<file path="src/rtl/relobi_ecc_fifo.sv">
// relobi_ecc_fifo: FIFO for relOBI payloads storing each entry as a Hsiao SEC-DED codeword.
// Entries are encoded on push and decoded combinationally at the head. Single-bit upsets are
// corrected (EccMode 2) or only flagged (EccMode 1). Multi-bit upsets are flagged, and a
// saturating counter tracks popped entries that had errors.
module relobi_ecc_fifo #(
  parameter int unsigned Width    = 32,
  parameter int unsigned Depth    = 4,
  parameter int unsigned EccMode  = 2,
  parameter int unsigned CntWidth = 16
) (
  input  logic                       clk_i,
  input  logic                       rst_i,
  input  logic                       flush_i,
  input  logic [Width-1:0]           in_data_i,
  input  logic                       in_valid_i,
  output logic                       in_ready_o,
  output logic [Width-1:0]           out_data_o,
  output logic                       out_valid_o,
  input  logic                       out_ready_i,
  output logic [$clog2(Depth+1)-1:0] usage_o,
  output logic                       single_err_o,
  output logic                       multi_err_o,
  output logic [CntWidth-1:0]        err_cnt_o,
  input  logic                       err_cnt_clr_i
);

  // Smallest r for which there are at least k odd-weight (>=3) columns: 2^(r-1) - r >= k.
  function automatic int unsigned min_ecc(input int unsigned k);
    int unsigned r;
    r = 2;
    while (((32'd1 << (r - 1)) - r) < k) r++;
    return r;
  endfunction

  localparam int unsigned EccWidth = min_ecc(Width);
  localparam int unsigned StoreW   = (EccMode == 0) ? Width : Width + EccWidth;
  localparam int unsigned PtrW     = (Depth > 1) ? $clog2(Depth) : 1;
  localparam int unsigned UsageW   = $clog2(Depth + 1);

  typedef logic [Width-1:0][EccWidth-1:0] hcol_t;

  // Data-bit columns of H: distinct odd-weight vectors of weight >= 3, taken in ascending order.
  // Check bits own the weight-1 columns, so every single error has a unique odd syndrome.
  function automatic hcol_t gen_cols();
    hcol_t       c;
    int unsigned n;
    c = '0;
    n = 0;
    for (int unsigned v = 0; v < (32'd1 << EccWidth); v++) begin
      if ((n < Width) && (($countones(v) % 2) == 1) && ($countones(v) >= 3)) begin
        c[n] = v[EccWidth-1:0];
        n++;
      end
    end
    return c;
  endfunction

  localparam hcol_t HCols = gen_cols();

  function automatic logic [EccWidth-1:0] encode(input logic [Width-1:0] d);
    logic [EccWidth-1:0] e;
    e = '0;
    for (int i = 0; i < Width; i++) begin
      if (d[i]) e ^= HCols[i];
    end
    return e;
  endfunction

  function automatic logic [PtrW-1:0] next_ptr(input logic [PtrW-1:0] p);
    return (p == PtrW'(Depth - 1)) ? '0 : p + PtrW'(1);
  endfunction

  logic [StoreW-1:0]   mem_q [Depth];
  logic [PtrW-1:0]     wr_ptr_q, wr_ptr_d;
  logic [PtrW-1:0]     rd_ptr_q, rd_ptr_d;
  logic [UsageW-1:0]   usage_q, usage_d;
  logic [CntWidth-1:0] err_cnt_q, err_cnt_d;

  logic                not_full, not_empty, push, pop;
  logic [StoreW-1:0]   wr_word, head_word;
  logic [Width-1:0]    head_data, fixed_data;
  logic                single_det, multi_det;

  assign not_full  = (usage_q != UsageW'(Depth));
  assign not_empty = (usage_q != '0);
  // A flush cycle neither stores a push nor reports a pop.
  assign push      = in_valid_i && not_full && !flush_i;
  assign pop       = not_empty && out_ready_i && !flush_i;

  assign head_word = mem_q[rd_ptr_q];
  assign head_data = head_word[Width-1:0];

  if (EccMode == 0) begin : g_no_ecc
    assign wr_word    = in_data_i;
    assign single_det = 1'b0;
    assign multi_det  = 1'b0;
    assign fixed_data = head_data;
  end else begin : g_ecc
    logic [EccWidth-1:0] head_ecc, syndrome;
    logic [Width-1:0]    flip;

    assign wr_word  = {encode(in_data_i), in_data_i};
    assign head_ecc = head_word[StoreW-1:Width];
    assign syndrome = head_ecc ^ encode(head_data);

    // Classify the head syndrome: a match on any H column is a single error, anything else nonzero is multi.
    always_comb begin
      single_det = 1'b0;
      flip       = '0;
      if ($countones(syndrome) == 1) begin
        single_det = 1'b1;
      end else begin
        for (int i = 0; i < Width; i++) begin
          if (syndrome == HCols[i]) begin
            single_det = 1'b1;
            flip[i]    = 1'b1;
          end
        end
      end
    end

    assign multi_det  = (syndrome != '0) && !single_det;
    assign fixed_data = (EccMode == 2) ? (head_data ^ flip) : head_data;
  end

  assign in_ready_o   = not_full;
  assign out_valid_o  = not_empty;
  assign usage_o      = usage_q;
  assign out_data_o   = not_empty ? fixed_data : '0;
  assign single_err_o = pop && single_det;
  assign multi_err_o  = pop && multi_det;
  assign err_cnt_o    = err_cnt_q;

  // Next-state for pointers, occupancy and the saturating error counter.
  always_comb begin
    wr_ptr_d  = wr_ptr_q;
    rd_ptr_d  = rd_ptr_q;
    usage_d   = usage_q;
    err_cnt_d = err_cnt_q;
    if (flush_i) begin
      wr_ptr_d = '0;
      rd_ptr_d = '0;
      usage_d  = '0;
    end else begin
      if (push) wr_ptr_d = next_ptr(wr_ptr_q);
      if (pop)  rd_ptr_d = next_ptr(rd_ptr_q);
      if (push && !pop) usage_d = usage_q + UsageW'(1);
      else if (pop && !push) usage_d = usage_q - UsageW'(1);
    end
    if (err_cnt_clr_i) begin
      err_cnt_d = '0;
    end else if ((single_err_o || multi_err_o) && (err_cnt_q != '1)) begin
      err_cnt_d = err_cnt_q + CntWidth'(1);
    end
  end

  // Control state register with asynchronous reset.
  always_ff @(posedge clk_i or posedge rst_i) begin
    if (rst_i) begin
      wr_ptr_q  <= '0;
      rd_ptr_q  <= '0;
      usage_q   <= '0;
      err_cnt_q <= '0;
    end else begin
      wr_ptr_q  <= wr_ptr_d;
      rd_ptr_q  <= rd_ptr_d;
      usage_q   <= usage_d;
      err_cnt_q <= err_cnt_d;
    end
  end

  // Codeword storage; left unreset since occupancy gates every read.
  always_ff @(posedge clk_i) begin
    if (push) mem_q[wr_ptr_q] <= wr_word;
  end

endmodule
</file>
<file path="config.mk">
export PLATFORM = ihp-sg13g2
export DESIGN_NAME = relobi_ecc_fifo
export DESIGN_NICKNAME = d
export VERILOG_FILES = /design/src/rtl/relobi_ecc_fifo.sv
export SDC_FILE = /design/constraint.sdc
export NUM_CORES = 1
export LEC_CHECK = 0
export ABC_AREA = 1
export ABC_CLOCK_PERIOD_IN_PS = 2350
export BUFFER_PORTS_ARGS = -buffer_cell sg13g2_buf_2
export CAP_MARGIN = 10
export CORE_ASPECT_RATIO = 1.25
export CORE_UTILIZATION = 45
export CTS_CLUSTER_SIZE = 8
export DETAILED_ROUTE_END_ITERATION = 10
export PLACE_DENSITY = 0.71
export RECOVER_POWER = 100
export REMOVE_ABC_BUFFERS = 1
export SLEW_MARGIN = 30
export SYNTH_ARGS = -nofsm -noshare
export SYNTH_HDL_FRONTEND = slang
export SYNTH_SLANG_ARGS = --single-unit
</file>
<file path="constraint.sdc">
create_clock -name clk_i -period 2.35 [get_ports clk_i]
set_input_delay 0.47 -clock clk_i [delete_from_list [all_inputs] [get_ports clk_i]]
set_output_delay 0.47 -clock clk_i [all_outputs]
set_load 0.01 [all_outputs]
</file>
==> metrics, run 1 <==
residual DRC count 0; Max-slew headroom 87.44%; Setup WS pre-CTS -0.6016 ns; fin worst setup slack -1.070 ns; Crit Path Class flip-flop to output port; commonest cells after routing, fill and taps aside 404 x buf_1, 311 x nand2_1, 179 x dfrbpq_1, 156 x tiehi, 145 x xnor2_1; Warnings, synthesis 1; average cell area after synthesis 13.92 µm²; Well-Tap Cells 0; Post-Route WL 53140 µm; H-tree Lvls 5; worst reg2reg path startpoint rd_ptr_q[0]; Root Buffer buf_8; Inst Count DP 2117; flop2flop setup slack -0.36 ns; Metal3 routed WL 21210 µm; Netlist cell types 30; Final Non-Filler Cells 2234; clock buffer depth 3; CP peak stage delay 0.18 ns; final hold viol count 0; final period utilization 145.5%; Hold Path Class input port to flip-flop; initial core utilization 46.00%; ANT nets after route 0; site row count 63; initial antenna violation count 0; via count 12.33k; Remaining Overflow, GRT 0; Routed Metal2 length 27780 µm; largest net degree at the start of global routing 17; register area share after synthesis 41.28%; first-pass GRT wire length 79370 µm; top sig layer Metal5; post-synthesis cell count 1526; max cap viols 0; clk_skew 0.01852 ns; crit path to out_data_o[8]; I/O pins 93; synthesized area 21240 µm²; Die ar. 63740 µm²; CP most frequent cell buf_1; die height 277.9 µm; final-report setup violation count 50; Setup crit end kind output port; clk sinks 179; vias in the first global route 11.87k; Fmax 0.2924 GHz; placed wire-length estimate 40510 µm; Slew Viols, Final 0; TritonCTS clock tree built; Num CTS Buffers 49; Ant. Diodes 0; slowest CP cell dfrbpq_1; max-fanout violation count 1; area post-placement 25730 µm²; share of layout cells above drive strength 1 16.88%; worst-path fanout max 8; Total Routing Usage GR 10.78%; Initial DRT Pass Iterations 5; Tmin final 3.420 ns; Req. time, crit path 1.88 ns; Avg WL per Cell 23.79 µm; unrepaired setup endpoints after global routing true; WL Metal4 4121 µm; commonest non-fill, non-tap cell in the layout buf_1; Fin Hold WS 0.2498 ns; capture point of the worst reg-to-reg path err_cnt_o[7]; Worst R2R Path Depth 27; failing checks fanout limit, setup timing; area growth from synthesis to layout 34.18%; Chip Width 229.3 µm; outcome finished, violations left; DRT iter0 DRCs 921; Worst-path clk slew 0.04 ns; core area 46180 µm²; fin area 28510 µm²; Avg Vias per Cell 5.521; Worst-Margin Slew 0.3149 ns; number of synthesized register bits 179; Hold Buf Count CTS 0; Synth Flop Type dfrbpq_1; Startpoint Class flip-flop; I/O Buffers 92; origin of the worst setup path rd_ptr_q[0]; Clock Latency Late Sink 0.39 ns; worst path arrival time 2.95 ns; routability cong. 0.5451; Nets 2261
-- stage by stage --
step / utilization (%) / setup TNS, ns
6_report: 61.73 / -32.44
5_1_grt: 61.73 / -41.28
4_1_cts: 60.68 / -28.15
3_5_place_dp: 55.71 / -17.74
3_3_place_gp: 55.71 / -14.75
2_1_floorplan: - / -74.99
-- cell usage after synthesis (all sizes together), types with 2 or more instances --
| cell | n | share of area (%) |
|---|---|---|
| xor2 | 41 | 2.8 |
| xnor2 | 145 | 9.9 |
| nor2b | 27 | 1.2 |
| mux2 | 9 | 0.77 |
| nand2 | 391 | 14 |
| and3 | 3 | 0.18 |
| dfrbpq | 179 | 41 |
| inv | 112 | 3.1 |
| a21oi | 124 | 5.3 |
| o21ai | 130 | 5.6 |
| nand3b | 2 | 0.12 |
| nand2b | 13 | 0.56 |
| buf | 73 | 5.2 |
| nor2 | 180 | 6.3 |
| nor3 | 8 | 0.34 |
| nand3 | 86 | 3.7 |
-- cell families after synthesis --
group           Yosys count  share of synthesized area (%)
other cells               1                        0.03416
simple gates            710                          25.97
flops                   179                          41.28
mux                       9                         0.7686
buf+inv                 185                          8.259
compound gates          256                          10.98
xor+xnor                186                          12.71
-- how the worst min path moves through the flow --
| stage | from | to | slack [ns] | cells after the start |
|---|---|---|---|---|
| 6_report | err_cnt_clr_i | err_cnt_o[15] | 0.25 | 2 |
| 5_1_grt | err_cnt_clr_i | err_cnt_o[15] | 0.20 | 2 |
| 4_1_cts | err_cnt_clr_i | err_cnt_o[15] | 0.23 | 2 |
| 3_5_place_dp | mem_q[3][26] | mem_q[3][26] | 0.28 | 2 |
| 3_3_place_gp | mem_q[3][1] | mem_q[3][1] | 0.28 | 2 |
| 2_1_floorplan | mem_q[1][0] | mem_q[1][0] | 0.27 | 2 |
-- repair_timing --
item / 4_1_cts / 5_1_grt
pin swaps: 69 / 72
setup buffers: 23 / 44
endpoints found under the setup margin: 49 / 50
hold endpoints to repair: 0 / 0
gates resized for setup: 123 / 69
-- flip-flops by register name, indices dropped and copies added, names as in the netlist --
signal and flops:
err_cnt_o 16, mem_q 156, rd_ptr_q 2, usage_o 3, wr_ptr_q 2
-- worst max-delay path: cells and delay by family (launching register included) --
kind,cells,cell delay [ns]
compound gates,2,0.16
simple gates,3,0.20
buf+inv,28,2.00
flops,1,0.18
-- layout make-up --
class,instances,area [µm²]
Inverter,112,680.4
Clock inverter,13,70.76
Multi-Input combinational cell,1161,11210
Sequential cell,179,8769
Clock buffer,49,1504
Fill cell,2440,17670
Tie cell,156,1132
Timing Repair Buffer,564,5142
-- routing by layer --
metal | up-vias | GRT usage, %
Metal1 | 6236 | -
Metal5 | - | 0
Metal3 | 500 | 15.74
Metal4 | 8 | 0.7871
Metal2 | 5589 | 27.78
Power of run 1 is not shown: default switching activity piles up to over one toggle a cycle in this logic, so the estimate is an artifact.
==> run 2, diff against run 1 <==
--- a/config.mk
+++ b/config.mk
@@ -6,7 +6,7 @@
 export NUM_CORES = 1
 export LEC_CHECK = 0
 export ABC_AREA = 1
-export ABC_CLOCK_PERIOD_IN_PS = 2350
+export ABC_CLOCK_PERIOD_IN_PS = 2800
 export BUFFER_PORTS_ARGS = -buffer_cell sg13g2_buf_2
 export CAP_MARGIN = 10
 export CORE_ASPECT_RATIO = 1.25
@@ -16,6 +16,7 @@
 export PLACE_DENSITY = 0.71
 export RECOVER_POWER = 100
 export REMOVE_ABC_BUFFERS = 1
+export SKIP_LAST_GASP = 1
 export SLEW_MARGIN = 30
 export SYNTH_ARGS = -nofsm -noshare
 export SYNTH_HDL_FRONTEND = slang
==> constraint.sdc (replaced) <==
create_clock -name clk_i -period 2.8 [get_ports clk_i]
set_input_delay 0.56 -clock clk_i [delete_from_list [all_inputs] [get_ports clk_i]]
set_output_delay 0.56 -clock clk_i [all_outputs]
set_load 0.01 [all_outputs]
==> metrics, run 2 (synthesis results as in run 1) <==
commonest cells after routing, fill and taps aside 299 x nand2_1, 248 x buf_1, 178 x dfrbpq_1, 156 x tiehi, 145 x xnor2_1; H-tree Lvls 5; Startpoint Class flip-flop; Ant. Diodes 0; first-pass GRT wire length 75600 µm; Fmax 0.3039 GHz; Chip Width 229.3 µm; slowest CP cell dfrbpq_2; Crit Path Class flip-flop to output port; Worst-Margin Slew 0.4057 ns; Max-slew headroom 83.82%; max FFs per register 156; outcome finished, violations left; I/O pins 93; Root Buffer buf_8; Die ar. 63740 µm²; post-layout util 59.37%; Hold Path Class flip-flop to flip-flop; routability cong. 0.5294; Total Routing Usage GR 10.24%; ANT nets after route 0; vias in the first global route 11.10k; final period utilization 117.5%; max cap viols 0; worst-path fanout max 7; core area 46180 µm²; fin worst setup slack -0.4903 ns; Clock Latency Late Sink 0.38 ns; Remaining Overflow, GRT 0; Num CTS Buffers 49; initial core utilization 46.00%; Initial DRT Pass Iterations 5; Worst-path clk slew 0.03 ns; initial antenna violation count 0; Hold Path Depth 2; TritonCTS clock tree built; Hold Buf Count CTS 0; area post-placement 24450 µm²; Avg WL per Cell 24.22 µm; via count 11.64k; Post-Route WL 50500 µm; commonest non-fill, non-tap cell in the layout nand2_1; clock buffer depth 3; Slew Viols, Final 0; clk sinks 179; site row count 63; DRT iter0 DRCs 775; share of layout cells above drive strength 1 19.42%; area growth from synthesis to layout 29.05%; CP most frequent cell nor2_2; fin area 27420 µm²; I/O Buffers 92; Well-Tap Cells 0; Req. time, crit path 2.24 ns; placed wire-length estimate 39390 µm; CP Cell Sequence buf_8 -> buf_8 -> a21oi_1 -> o21ai_1 -> nand2_2 -> xnor2_1 -> buf_2 -> xnor2_1 -> xor2_1 -> xor2_1 -> nor2_2 -> nand2_1 -> nor2_2 -> nor2_1 -> nand2_1 -> nor2_2 -> nand2_2 -> nor2_2 -> nand2_2 -> nor2_2 -> buf_2; max-fanout violation count 1; unrepaired setup endpoints after global routing true; worst path arrival time 2.73 ns; residual DRC count 0; CP peak stage delay 0.25 ns; failing checks fanout limit, setup timing; Tmin final 3.290 ns; clk_skew 0.007139 ns; Avg Vias per Cell 5.584; die height 277.9 µm; Worst R2R Path Depth 22; Setup crit end kind output port; Nets 2112; final hold viol count 0; register with the most flip-flops mem_q; largest net degree at the start of global routing 17; final-report setup violation count 34
-- run 2: final timing paths --
kind                         startpoint  slack (ns)            end
min                        mem_q[1][14]        0.29   mem_q[1][14]
max                         rd_ptr_q[0]       -0.49    multi_err_o
min in group asynchronous         rst_i        0.50  err_cnt_o[11]
max in group asynchronous         rst_i        1.92    rd_ptr_q[0]
max reg2reg                 rd_ptr_q[0]        0.11   err_cnt_o[5]
min reg2reg                mem_q[1][14]        0.29   mem_q[1][14]
-- run 2: critical path, delay by kind of cell (launching register included) --
family | cells | cell delay (ns)
xor+xnor | 4 | 0.67
simple gates | 11 | 0.90
flops | 1 | 0.25
compound gates | 2 | 0.14
buf+inv | 4 | 0.39
-- run 2: layout make-up --
class	instances	area, µm²
Clock buffer	49	1504
Clock inverter	13	70.76
Fill cell	2473	18760
Inverter	112	687.7
Multi-Input combinational cell	1161	11280
Sequential cell	179	8771
Tie cell	156	1132
Timing Repair Buffer	415	3970
-- run 2: layer usage --
layer / up-vias / GRT usage, % / wire (µm)
Metal5: - / 0 / 23
Metal4: 5 / 0.3700 / 3272
Metal3: 409 / 15.03 / 20310
Metal2: 5298 / 26.69 / 26900
Metal1: 5931 / - / -
-- run 2: through the flow --
stage | hold slack [ns] | setup TNS, ns | std cells | setup WS (ns)
floorplan | 0.2680 | -36.46 | 1608 | -1.044
global placement | 0.2787 | -1.700 | 1962 | -0.1694
detailed placement | 0.2812 | -3.571 | 1962 | -0.2231
CTS | 0.2900 | -11.13 | 2065 | -0.4646
global route | 0.2981 | -19.79 | 2085 | -0.6978
finish | 0.2873 | -12.25 | 2085 | -0.4903
-- run 2: what timing repair did --
| action | CTS | global route |
|---|---|---|
| setup buffers | 44 | 37 |
| setup endpoints to repair | 34 | 49 |
| pin swaps | 65 | 101 |
| resized for setup | 137 | 97 |
Power of run 2 is left out for the same reason.
